===== config.mk =====
export PLATFORM = asap7
export DESIGN_NAME = key_entry
export DESIGN_NICKNAME = d
export VERILOG_FILES = /design/src/rtl/keypad_pkg.sv /design/src/rtl/key_debounce.sv /design/src/rtl/key_entry.sv
export SDC_FILE = /design/constraint.sdc
export NUM_CORES = 1
export LEC_CHECK = 0
export BUFFER_PORTS_ARGS = -buffer_cell BUFx3_ASAP7_75t_R
export CAP_MARGIN = 15
export CORE_MARGIN = 1
export CORE_UTILIZATION = 55
export CORNER = BC
export CTS_CLUSTER_DIAMETER = 5
export CTS_CLUSTER_SIZE = 28
export DETAILED_ROUTE_END_ITERATION = 10
export GPL_ROUTABILITY_DRIVEN = 0
export PLACE_DENSITY = 0.78
export SLEW_MARGIN = 20
export SYNTH_ARGS = -nofsm -noshare
export SYNTH_HDL_FRONTEND = slang
export SYNTH_SLANG_ARGS = --single-unit

===== constraint.sdc =====
# times in ps, capacitances in fF
create_clock -name clk -period 470 [get_ports clk]
set_input_delay 94 -clock clk [delete_from_list [all_inputs] [get_ports clk]]
set_output_delay 94 -clock clk [all_outputs]
set_load 2 [all_outputs]

===== src/rtl/keypad_pkg.sv =====
// Shared definitions for the keypad path: scanner code width, key-code map
// and the state encodings used by the entry front end.
package keypad_pkg;

  localparam int CODE_W = 5;

  localparam logic [CODE_W-1:0] KEY_PLUS = 5'd10;
  localparam logic [CODE_W-1:0] KEY_EQ   = 5'd11;
  localparam logic [CODE_W-1:0] KEY_CLR  = 5'd12;
  localparam logic [CODE_W-1:0] KEY_BS   = 5'd13;

  typedef enum logic [1:0] {
    ENTER_A = 2'd0,
    ENTER_B = 2'd1,
    ISSUE   = 2'd2
  } entry_state_t;

  typedef enum logic {
    DB_ARMED  = 1'b0,
    DB_LOCKED = 1'b1
  } db_state_t;

  function automatic logic is_digit_code(input logic [CODE_W-1:0] code);
    return (code <= 5'd9);
  endfunction

endpackage


===== src/rtl/key_debounce.sv =====
// Turns the raw scanner strobe into one press pulse per physical key press:
// counts matching hits while armed, then locks until a long enough release.
module key_debounce
  import keypad_pkg::*;
#(
  parameter int PRESS_HITS     = 4,
  parameter int RELEASE_CYCLES = 8
) (
  input  logic              clk,
  input  logic              rst_n,
  input  logic              key_flag,
  input  logic [CODE_W-1:0] key_code,
  output logic              press,
  output logic [CODE_W-1:0] press_code
);

  localparam logic [3:0] HITS_C    = 4'(PRESS_HITS);
  localparam logic [8:0] REL_C     = 9'(RELEASE_CYCLES);
  localparam logic [7:0] REL_SAT_C = 8'(RELEASE_CYCLES);

  db_state_t         db_state_r, db_state_nxt_s;
  logic [CODE_W-1:0] code_r, code_nxt_s;
  logic [3:0]        hits_r, hits_nxt_s, hits_inc_s;
  logic [7:0]        low_cnt_r, low_cnt_nxt_s;
  logic [8:0]        low_inc_s;
  logic              press_r, press_nxt_s;
  logic              release_s;

  // a different code (or an empty counter) restarts the hit count at one
  always_comb begin
    if (hits_r != 4'd0 && code_r == key_code) begin
      hits_inc_s = hits_r + 4'd1;
    end else begin
      hits_inc_s = 4'd1;
    end
    low_inc_s = {1'b0, low_cnt_r} + 9'd1;
    release_s = (low_inc_s >= REL_C);
  end

  // hit/release counting and ARMED/LOCKED transitions
  always_comb begin
    db_state_nxt_s = db_state_r;
    code_nxt_s     = code_r;
    hits_nxt_s     = hits_r;
    low_cnt_nxt_s  = low_cnt_r;
    press_nxt_s    = 1'b0;
    if (key_flag) begin
      low_cnt_nxt_s = 8'd0;
      if (db_state_r == DB_ARMED) begin
        code_nxt_s = key_code;
        if (hits_inc_s == HITS_C) begin
          press_nxt_s    = 1'b1;
          hits_nxt_s     = 4'd0;
          db_state_nxt_s = DB_LOCKED;
        end else begin
          hits_nxt_s = hits_inc_s;
        end
      end else begin
        hits_nxt_s = 4'd0;
      end
    end else if (release_s) begin
      low_cnt_nxt_s  = REL_SAT_C;
      hits_nxt_s     = 4'd0;
      db_state_nxt_s = DB_ARMED;
    end else begin
      low_cnt_nxt_s = low_inc_s[7:0];
    end
  end

  // debouncer state registers
  always_ff @(posedge clk or negedge rst_n) begin
    if (!rst_n) begin
      db_state_r <= DB_ARMED;
      code_r     <= 5'd0;
      hits_r     <= 4'd0;
      low_cnt_r  <= 8'd0;
      press_r    <= 1'b0;
    end else begin
      db_state_r <= db_state_nxt_s;
      code_r     <= code_nxt_s;
      hits_r     <= hits_nxt_s;
      low_cnt_r  <= low_cnt_nxt_s;
      press_r    <= press_nxt_s;
    end
  end

  assign press      = press_r;
  assign press_code = code_r;

endmodule


===== src/rtl/key_entry.sv =====
// Keypad front end: debounced key events edit two decimal operands, which are
// then offered to the adder as a pair over a valid/ready handshake.
module key_entry
  import keypad_pkg::*;
#(
  parameter int WIDTH          = 8,
  parameter int PRESS_HITS     = 4,
  parameter int RELEASE_CYCLES = 8
) (
  input  logic             clk,
  input  logic             rst_n,
  input  logic             key_flag,
  input  logic [4:0]       key_code,
  output logic [WIDTH-1:0] op_a,
  output logic [WIDTH-1:0] op_b,
  output logic             op_valid,
  input  logic             op_ready,
  output logic [WIDTH-1:0] disp_val,
  output logic [1:0]       entry_state,
  output logic             key_err
);

  logic              press_s;
  logic [CODE_W-1:0] press_code_s;

  key_debounce #(
    .PRESS_HITS     (PRESS_HITS),
    .RELEASE_CYCLES (RELEASE_CYCLES)
  ) u_debounce (
    .clk        (clk),
    .rst_n      (rst_n),
    .key_flag   (key_flag),
    .key_code   (key_code),
    .press      (press_s),
    .press_code (press_code_s)
  );

  entry_state_t     state_r, state_nxt_s;
  logic [WIDTH-1:0] acc_a_r, acc_b_r, op_a_r, op_b_r, disp_r;
  logic [WIDTH-1:0] acc_a_nxt_s, acc_b_nxt_s, op_a_nxt_s, op_b_nxt_s, disp_nxt_s;
  logic             op_valid_r, op_valid_nxt_s, key_err_r, key_err_nxt_s;
  logic             is_digit_s, is_plus_s, is_eq_s, is_clr_s, is_bs_s;
  logic [WIDTH-1:0] edit_acc_s, bs_val_s;
  logic [WIDTH+3:0] digit_sum_s;
  logic             digit_ovf_s;

  // key classification; events during ISSUE are dropped here
  always_comb begin
    is_digit_s = 1'b0;
    is_plus_s  = 1'b0;
    is_eq_s    = 1'b0;
    is_clr_s   = 1'b0;
    is_bs_s    = 1'b0;
    if (press_s && state_r != ISSUE) begin
      if (is_digit_code(press_code_s)) begin
        is_digit_s = 1'b1;
      end else begin
        case (press_code_s)
          KEY_PLUS: is_plus_s = 1'b1;
          KEY_EQ:   is_eq_s   = 1'b1;
          KEY_CLR:  is_clr_s  = 1'b1;
          KEY_BS:   is_bs_s   = 1'b1;
          default:  is_plus_s = 1'b0;
        endcase
      end
    end else begin
      is_digit_s = 1'b0;
    end
  end

  // acc*10 + d is formed 4 bits wider so overflow is detectable
  always_comb begin
    if (state_r == ENTER_B) begin
      edit_acc_s = acc_b_r;
    end else begin
      edit_acc_s = acc_a_r;
    end
    digit_sum_s = ({4'd0, edit_acc_s} << 3) + ({4'd0, edit_acc_s} << 1)
                + {{WIDTH{1'b0}}, press_code_s[3:0]};
    digit_ovf_s = |digit_sum_s[WIDTH+3:WIDTH];
    bs_val_s    = edit_acc_s / WIDTH'(10);
  end

  // entry FSM next state
  always_comb begin
    state_nxt_s = state_r;
    case (state_r)
      ENTER_A: begin
        if (is_plus_s) begin
          state_nxt_s = ENTER_B;
        end else begin
          state_nxt_s = ENTER_A;
        end
      end
      ENTER_B: begin
        if (is_clr_s) begin
          state_nxt_s = ENTER_A;
        end else if (is_eq_s) begin
          state_nxt_s = ISSUE;
        end else begin
          state_nxt_s = ENTER_B;
        end
      end
      ISSUE: begin
        if (op_ready) begin
          state_nxt_s = ENTER_A;
        end else begin
          state_nxt_s = ISSUE;
        end
      end
      default: state_nxt_s = ENTER_A;
    endcase
  end

  // entry FSM datapath and output values
  always_comb begin
    acc_a_nxt_s    = acc_a_r;
    acc_b_nxt_s    = acc_b_r;
    op_a_nxt_s     = op_a_r;
    op_b_nxt_s     = op_b_r;
    op_valid_nxt_s = op_valid_r;
    key_err_nxt_s  = 1'b0;
    case (state_r)
      ENTER_A, ENTER_B: begin
        if (is_digit_s) begin
          if (digit_ovf_s) begin
            key_err_nxt_s = 1'b1;
          end else if (state_r == ENTER_A) begin
            acc_a_nxt_s = digit_sum_s[WIDTH-1:0];
          end else begin
            acc_b_nxt_s = digit_sum_s[WIDTH-1:0];
          end
        end else if (is_bs_s) begin
          if (state_r == ENTER_A) begin
            acc_a_nxt_s = bs_val_s;
          end else begin
            acc_b_nxt_s = bs_val_s;
          end
        end else if (is_clr_s) begin
          acc_a_nxt_s = {WIDTH{1'b0}};
          acc_b_nxt_s = {WIDTH{1'b0}};
          op_a_nxt_s  = {WIDTH{1'b0}};
          op_b_nxt_s  = {WIDTH{1'b0}};
        end else if (is_plus_s) begin
          if (state_r == ENTER_A) begin
            op_a_nxt_s = acc_a_r;
          end else begin
            key_err_nxt_s = 1'b1;
          end
        end else if (is_eq_s) begin
          if (state_r == ENTER_B) begin
            op_b_nxt_s     = acc_b_r;
            op_valid_nxt_s = 1'b1;
          end else begin
            key_err_nxt_s = 1'b1;
          end
        end else begin
          key_err_nxt_s = 1'b0;
        end
      end
      ISSUE: begin
        if (op_ready) begin
          op_valid_nxt_s = 1'b0;
          acc_a_nxt_s    = {WIDTH{1'b0}};
          acc_b_nxt_s    = {WIDTH{1'b0}};
        end else begin
          op_valid_nxt_s = 1'b1;
        end
      end
      default: op_valid_nxt_s = 1'b0;
    endcase

    case (state_nxt_s)
      ENTER_A: disp_nxt_s = acc_a_nxt_s;
      ENTER_B: disp_nxt_s = acc_b_nxt_s;
      ISSUE:   disp_nxt_s = op_b_nxt_s;
      default: disp_nxt_s = {WIDTH{1'b0}};
    endcase
  end

  // FSM state register
  always_ff @(posedge clk or negedge rst_n) begin
    if (!rst_n) begin
      state_r <= ENTER_A;
    end else begin
      state_r <= state_nxt_s;
    end
  end

  // operand, accumulator and output registers
  always_ff @(posedge clk or negedge rst_n) begin
    if (!rst_n) begin
      acc_a_r    <= {WIDTH{1'b0}};
      acc_b_r    <= {WIDTH{1'b0}};
      op_a_r     <= {WIDTH{1'b0}};
      op_b_r     <= {WIDTH{1'b0}};
      disp_r     <= {WIDTH{1'b0}};
      op_valid_r <= 1'b0;
      key_err_r  <= 1'b0;
    end else begin
      acc_a_r    <= acc_a_nxt_s;
      acc_b_r    <= acc_b_nxt_s;
      op_a_r     <= op_a_nxt_s;
      op_b_r     <= op_b_nxt_s;
      disp_r     <= disp_nxt_s;
      op_valid_r <= op_valid_nxt_s;
      key_err_r  <= key_err_nxt_s;
    end
  end

  assign op_a        = op_a_r;
  assign op_b        = op_b_r;
  assign op_valid    = op_valid_r;
  assign disp_val    = disp_r;
  assign entry_state = state_r;
  assign key_err     = key_err_r;

endmodule


---- Yosys cells after proc, flatten, opt, wreduce, memory -nomap -nowiden ----
Index checks and enable logic that the tools add are counted.
storage, ports and cells
  register bits ........................... 63
  input bits .............................. 9
  output and inout port bits .............. 28
  word-level logic and storage cells ...... 130
cells by class
  $add $sub $neg .......................... 4
  divide/modulo/power cells ............... 1
  magnitude comparators ................... 2
  equality and inequality tests ........... 17
  muxes and demuxes ....................... 77
  bitwise gates (word level) .............. 3
  reductions and logical operators ........ 13
operators with widths
  kind                 number
  $mux 8               27
  $mux 1               37
  $pmux 8 s2           2
  $pmux 8 s3           1
  $eq 5x4->1 const B   4
  $mux 4               5
  $ne 2x2->1 const B   7
  $add 11x9->12        1
  $add 12x4->12        1
  $add 8x1->9 const B  1
  $ge 9x4->1 const B   1
  $div 8x4->8 const B  1
  $mux 2               3
  $pmux 2 s3           1
  $reduce_and 6->1     1
  $reduce_bool 2->1    3
  $eq 5x5->1           1
  $le 5x4->1 const B   1
  $reduce_and 5->1     1
  $add 4x1->4 const B  1
  $eq 2x1->1 const B   2
  $eq 2x2->1 const B   2
  $eq 4x3->1 const B   1
  $logic_not 2->1      2
  other kinds (7)      10

---- Depth between registers and ports, before layout ----
Gate-level depths: netlist of the first run.
  word-level depth ........................ 11
  mapped depth ............................ 19
  gate-level depth less buffers ........... 16

---- Modules after synthesis ----
From an unflattened synthesis of the first run, not the netlist that was laid out.
second synthesis, totals
  cell total of the unflattened synthesis .. 588
  area total of the unflattened synthesis .. 75.335 µm²
modules (own cells, without submodules)
  module        times used  cells an instance  area an instance (µm²)  seq. area each (µm²)
  key_entry     1           503                63.248                  16.680
  key_debounce  1           85                 12.087                  5.686

---- Worst setup path before layout of the first run ----
OpenSTA, ideal clock, no wires.
  path type ............................... register to register
  start point ............................. reg state_r[1], in the netlist entry_state[1]
  end point ............................... reg disp_r[6], in the netlist disp_val[6]
  library setup time ...................... 14.8 ps
  arrival ................................. 464.5 ps
  required time ........................... 455.2 ps
  slack ................................... -9.3 ps
  stages on the path, launching flop included .. 19
  buffers on the path ..................... 5
  period minus slack after synthesis ...... 479.3 ps
  cells stage by stage .................... DFFASRHQNx1 > BUFx6f > BUFx2 > BUFx2 > AND3x1 > AO21x1 > FAx1 > FAx1 > OR2x2 > AO21x1 > OA31x2 > AO31x2 > XNOR2x2 > OA211x2 > BUFx3 > OAI21x1 > AO32x1 > BUFx3 > AO222x2
between the ends
  elaborated cells on any way between the ends .. 45
  classes of those cells .................. add/sub: 2; div: 1; eq/ne: 5; mux: 32; reduce/logical: 5
RTL lines
  what                                                 line              RTL
  from (decl)                                          key_entry.sv:38   entry_state_t state_r, state_nxt_s;
  from (signal assigned)                               key_entry.sv:186  state_r <= state_nxt_s;
  branches (longest 7 deep; another with $div 8x4->8)  n/a
  $pmux 8 s2 (*)                                       key_entry.sv:123  case (state_r)
  net acc_a_nxt_s[6]                                   key_entry.sv:40   logic [WIDTH-1:0] acc_a_nxt_s, acc_b_nxt_s, op_a_nxt_s, op_b_nxt_s, disp_nxt_s;
  $pmux 8 s3 (*)                                       key_entry.sv:173  case (state_nxt_s)
  net disp_nxt_s[6]                                    key_entry.sv:40
  to (signal assigned)                                 key_entry.sv:197  disp_r <= {WIDTH{1'b0}};
  to (signal assigned)                                 key_entry.sv:205  disp_r <= disp_nxt_s;
  to (decl)                                            key_entry.sv:39   logic [WIDTH-1:0] acc_a_r, acc_b_r, op_a_r, op_b_r, disp_r;
Mark *: on every way through the listed nets, which the timed path passes.
A chain may end at the register's enable or synchronous reset.

---- Worst setup path after layout of the first run ----
  start point ............................. reg state_r[0], in the netlist entry_state[0]
  end point ............................... reg disp_r[2], in the netlist disp_val[2]
Same word-level chain as after synthesis.

==> results of run 1 <==
-- through the flow --
step	hold slack, ps	total power [mW]	setup slack [ps]
global placement	37.9	0.272	19.3
detailed placement	38.2	0.273	13.5
finish	38.0	0.445	14.6
floorplan	36.9	0.253	0.732
global route	39.2	0.457	2.79
CTS	38.4	0.443	9.66
-- flip-flops by register name, summed over array words and instances, names as in the netlist --
name,flops
acc_a_r,8
acc_b_r,8
disp_val,8
entry_state,2
key_err,1
op_a,8
op_b,8
op_valid,1
u_debounce.db_state_r,1
u_debounce.hits_r,4
u_debounce.low_cnt_r,4
u_debounce.press,1
u_debounce.press_code,5
-- timing repair --
action	4_1_cts	5_1_grt
endpoints found under the setup margin	0	6
gates resized for setup	0	0
setup buffers	0	1
-- area by class of cell --
| cell class | count | area (sq um) |
|---|---|---|
| clock buffers | 12 | 1.62 |
| clock inverters | 4 | 0.350 |
| fillers | 656 | 49.1 |
| inverters | 63 | 2.84 |
| multi-input cells | 390 | 44.0 |
| flip-flops and latches | 59 | 22.4 |
| well taps | 84 | 2.45 |
| tie cells | 59 | 2.58 |
| repair buffers | 44 | 3.85 |
-- cells in the final DEF (no fill, tap or decap), drive strengths merged, types with 3 or more instances in the layout --
cell type / instances
AND3: 26
OA211: 18
AND2: 38
INV: 67
XOR2: 11
NOR2: 13
AOI211: 6
OA22: 4
OAI22: 12
AO21: 31
AO32: 10
AND5: 5
AND4: 17
TIEHI: 59
OR2: 16
OAI21: 20
OR3: 28
NOR3: 4
XNOR2: 15
FA: 5
AOI21: 6
OR4: 10
DFFASRHQN: 59
AOI22: 5
OA21: 25
BUF: 56
AO222: 5
AO22: 7
AO221: 12
NAND2: 27
AO211: 3
-- routing by layer --
layer,up-vias,global-route usage
M5,4,0.0341
M2,3094,0.258
M3,556,0.251
M4,80,0.0317
M7,-,0
M1,2061,-
M6,0,0
-- power breakdown --
| part | switching [mW] | internal (mW) | leakage (nW) |
|---|---|---|---|
| Sequential | 0.0200 | 0.133 | 6.08 |
| Clock | 0.0770 | 0.0936 | 1.63 |
| Combinational | 0.0650 | 0.0565 | 39.9 |
| Total | 0.162 | 0.283 | 47.6 |
-- kinds of logic after synthesis --
group / share of synthesized area
and+or+nand+nor: 0.243
AOI/OAI and AO/OA: 0.294
buffers and inverters: 0.0749
DFF: 0.311
xor gates and xnor gates: 0.0583
adders and majority gates: 0.0179
other: 0.000609
-- worst paths after layout --
check,start,endpoint,slack (ps),cells past startpoint
setup / recovery,entry_state[0],disp_val[2],15,16
hold / removal,op_a[0],op_a[0],38,1
setup reg to reg,entry_state[0],disp_val[2],15,16
hold reg to reg,op_a[0],op_a[0],38,1
max in group asynchronous,rst_n,u_debounce.press_code[1],364,1
min in group asynchronous,rst_n,op_a[1],61,1
==> results by group, run 1 <==
Setup path
  • Critical Path End Type: register
  • Max FO, Critical Path: 13
  • Crit path DAT: 488 ps
  • Slowest Stage Delay on Critical Path: 50 ps
  • CP cell instances: INVx2 -> AO21x1 -> AND2x2 -> INVx2 -> FAx1 -> BUFx3 -> FAx1 -> OR2x2 -> AO21x1 -> OA31x2 -> AO31x2 -> XNOR2x2 -> OA211x2 -> OAI21x1 -> AO221x1 -> AO221x1
  • Critical Path RT: 502 ps
  • CP max-delay cell: DFFASRHQNx1
  • Crit start category: register
  • CP delay by family, top: compound AO/OA/AOI/OAI gates
  • Crit Path Class: register to register
  • Worst Path Buf+Inv: 3

Yosys
  • Synthesis-stage register bit count: 59
  • Synthesized instance count: 544
  • Cell area after synthesis: 71.8 sq um
  • Post-synth top flop: DFFASRHQNx1
  • Post-synth top area share: 0.311
  • Seq/Total Area, Yosys: 0.311
  • Most frequent cell after synthesis: INVx1
  • Most area-hungry cell type in the Yosys netlist: DFFASRHQNx1
  • Syn_area_per_cell: 0.132 sq um
  • Post-synth cell types: 45
  • Commonest cells in the netlist: INVx1 (60), DFFASRHQNx1 (59), AND2x2 (38)
  • Post-synth ARST share: 1.00
  • Synth warn: 1
  • Area contributors post-synth: DFFASRHQNx1 (31%), AND2x2 (4.6%), AO21x1 (3.8%), INVx1 (3.7%), OA21x2 (3.6%)

Global route
  • Vias in the first global route: 5,068
  • GRT Total Usage: 0.118
  • Overflow after GRT: 0
  • First-pass GRT wire length: 2670 um
  • Pin count of the biggest net entering global routing: 60

Timing
  • Slew Limit Fails: 0
  • Final hold viol count: 0
  • Worst-margin pin slew: 157 ps
  • Peak Freq: 2200 MHz
  • Final Skew: 3.25 ps
  • Slew headroom: 0.510
  • Setup total negative slack: 0 ps
  • Final min period: 455 ps
  • Tcrit/Tclk final: 0.969
  • Final setup fails: 0
  • RSZ-0062 raised after global routing: false

Min path
  • Worst hold-check path type: register to register

Floorplanning
  • Ports: 37
  • Rows: 42
  • Initial Util: 0.556
  • Die height: 13.4 um
  • Die ar.: 180 sq um
  • Core Box Area: 129 sq um
  • Die width: 13.4 um

Clocking
  • Longest Clk Path Bufs: 2
  • CTS tree: built
  • H-tree levels: 3
  • CTS Sinks: 59
  • Clock latency on the worst-skew pair: 47 ps
  • CTS clock-pin slew for the worst setup and hold paths: 16 ps
  • CTS Root Cell: BUFx4
  • CTS Hold Buffers Added: 0
  • CTS Buf Count: 9

Place
  • Dpl hpwl: 1350 um
  • Buffers on Ports: 36
  • Placed Area: 78.0 sq um
  • Placed cell count: 698

Finish
  • Share of post-route cells with drive strength above 1: 0.326
  • Area growth syn-to-layout: 11.5%
  • Fin util: 0.620
  • Antenna Cells: 0
  • Post-layout nets: 640
  • Fin area: 80.1 sq um
  • Post-Layout Cell Count: 715

Detailed routing
  • Number of routed nets with antenna violations: 0
  • First-pass DRT Iterations: 4
  • DRC: 0
  • M3 WL: 890 um
  • Total wire length: 1740 um
  • Via density: 8.10
  • Wirelength per Cell: 2.44 um
  • Detail Route M4 WL: 216 um
  • Vias: 5,795
  • M2 wire length: 562 um
  • 1st-iter DRT viols: 170

Job
  • Max_cap viols: 0

Pwr
  • Worst vdd ir: 0.00281 V
  • Pwr/cell area: 5550 nW/um^2
  • P_leak: 47.6 nW

Status
  • Status: complete, no violations
No activity file was read; power rests on OpenSTA's default activity.
==> inputs of run 2 (changes only) <==
--- a/config.mk
+++ b/config.mk
@@ -14,6 +14,7 @@
 export CTS_CLUSTER_SIZE = 28
 export DETAILED_ROUTE_END_ITERATION = 10
 export GPL_ROUTABILITY_DRIVEN = 0
+export MAX_ROUTING_LAYER = M5
 export PLACE_DENSITY = 0.78
 export SLEW_MARGIN = 20
 export SYNTH_ARGS = -nofsm -noshare
==> run 2 against run 1 <==
Flip-flop and latch count is the same; final area hardly changed; critical path type unchanged; largest power group unchanged; clock power barely moved; non-clock buffer count did not move.
==> results by group, run 2 (synthesized netlist as in run 1, its figures left out) <==
Status
  • Status: complete, no violations

Min path
  • Hold EP: op_a[7]
  • Worst hold-check path type: register to register
  • Hold path start: op_a[7]
  • Hold Crit Depth: 1

Timing
  • Final setup fails: 0
  • Final hold viol count: 0
  • Slew Limit Fails: 0
  • Worst-margin pin slew: 159 ps
  • Tcrit/Tclk final: 0.978
  • Hold Slack: 38.3 ps
  • Final worst setup slack: 10.2 ps
  • Slew headroom: 0.504
  • Final min period: 460 ps
  • Final Skew: 2.99 ps
  • Peak Freq: 2170 MHz
  • Setup total negative slack: 0 ps

Detailed routing
  • M2 wire length: 542 um
  • Vias: 5,868
  • M3 WL: 909 um
  • Number of routed nets with antenna violations: 0
  • First-pass DRT Iterations: 4
  • Wirelength per Cell: 2.44 um
  • Total wire length: 1740 um
  • 1st-iter DRT viols: 156
  • DRC: 0
  • Via density: 8.21
  • Detail Route M4 WL: 227 um

Pwr
  • Pwr/cell area: 5520 nW/um^2
  • Worst vdd ir: 0.00244 V
  • P_leak: 47.6 nW

Finish
  • Fin util: 0.620
  • Area growth syn-to-layout: 11.4%
  • Post-layout nets: 640
  • Antenna Cells: 0
  • Most frequent cells in the layout: INVx1 (59), DFFASRHQNx1 (59), TIEHIx1 (59)
  • Share of post-route cells with drive strength above 1: 0.326
  • Post-Layout Cell Count: 715
  • Fill cells: 651

Floorplanning
  • Die ar.: 180 sq um
  • Rows: 42
  • Core Box Area: 129 sq um
  • Initial Util: 0.556
  • Ports: 37
  • Die width: 13.4 um
  • Die height: 13.4 um

Place
  • Placed cell count: 697
  • Buffers on Ports: 36
  • Dpl hpwl: 1350 um
  • Post-Place Setup Slack: 6.25 ps

Clocking
  • Longest Clk Path Bufs: 2
  • CTS Sinks: 59
  • H-tree levels: 3
  • CTS Hold Buffers Added: 0
  • CTS Buf Count: 9
  • CTS tree: built
  • CTS Root Cell: BUFx4
  • CTS clock-pin slew for the worst setup and hold paths: 16 ps
  • Clock latency on the worst-skew pair: 47 ps

Global route
  • First-pass GRT wire length: 2700 um
  • Busiest grt layer: M2
  • Grt M3 use: 0.253
  • Grt M4 use: 0.0333
  • GRT Total Usage: 0.154
  • Pin count of the biggest net entering global routing: 60
  • Vias in the first global route: 5,173
  • Overflow after GRT: 0
  • GR Util M2: 0.255

Setup path
  • RR Startpoint: entry_state[0]
  • Crit Path Class: register to register
  • Reg2reg end: disp_val[1]
  • Critical Path RT: 504 ps
  • Max FO, Critical Path: 13
  • Crit start category: register
  • Critical Path End Type: register
  • Flop2flop setup slack: 10 ps
  • R2R cell count: 16
  • Crit path DAT: 494 ps

Job
  • Max_cap viols: 0
[run 2: worst max path at each step]
stage | startpoint | end | slack [ps]
after CTS | entry_state[1] | disp_val[1] | 4
after global placement | entry_state[1] | disp_val[1] | 15
after detailed placement | entry_state[1] | disp_val[1] | 6
after floorplan | entry_state[0] | disp_val[6] | 0.7
after global routing | entry_state[1] | disp_val[2] | -0.8
final | entry_state[0] | disp_val[1] | 10
[run 2: repair_timing]
item / in CTS / in global routing
gates resized for setup: 0 / 0
setup buffers: 0 / 2
endpoints found under the setup margin: 0 / 6
[run 2: per-layer routing]
| metal | up-vias | share of wire |
|---|---|---|
| M3 | 538 | 0.52 |
| M4 | 53 | 0.13 |
| M5 | 0 | 0.036 |
| M1 | 2062 | - |
| M7 | - | 0 |
| M2 | 3215 | 0.31 |
| M6 | 0 | 0 |
[run 2: final cells by class]
class,count,area (sq um),area share
multi-input cells,390,44.0,0.550
flip-flops and latches,59,22.4,0.279
repair buffers,44,3.85,0.0481
inverters,63,2.84,0.0355
tie cells,59,2.58,0.0322
well taps,84,2.45,0.0306
clock buffers,12,1.56,0.0195
clock inverters,4,0.365,0.00455
[run 2: stage by stage]
step | power, mW | instance area (sq um)
3_5_place_dp | 0.273 | 78.0
3_3_place_gp | 0.272 | 78.0
5_1_grt | 0.453 | 80.1
4_1_cts | 0.439 | 79.9
2_1_floorplan | 0.253 | 74.4
6_report | 0.442 | 80.1
[run 2: worst max-delay path, stage by stage (launching register included)]
cell         delay, ps
DFFASRHQNx1         51
INVx2               25
AO21x1              22
AND2x2              23
INVx2               14
FAx1                45
BUFx3               23
FAx1                31
OR2x2               23
AO21x1              11
OA31x2              23
AO31x2              18
XNOR2x2             27
OA211x2             36
OAI21x1             22
AO221x1             28
AO221x1             19
[run 2: report_power, final]
group | internal, mW | leakage (nW) | switching (mW) | total [mW]
clock network | 0.0893 | 1.57 | 0.0787 | 0.168
registers | 0.132 | 6.08 | 0.0199 | 0.152
logic | 0.0565 | 39.9 | 0.0652 | 0.122
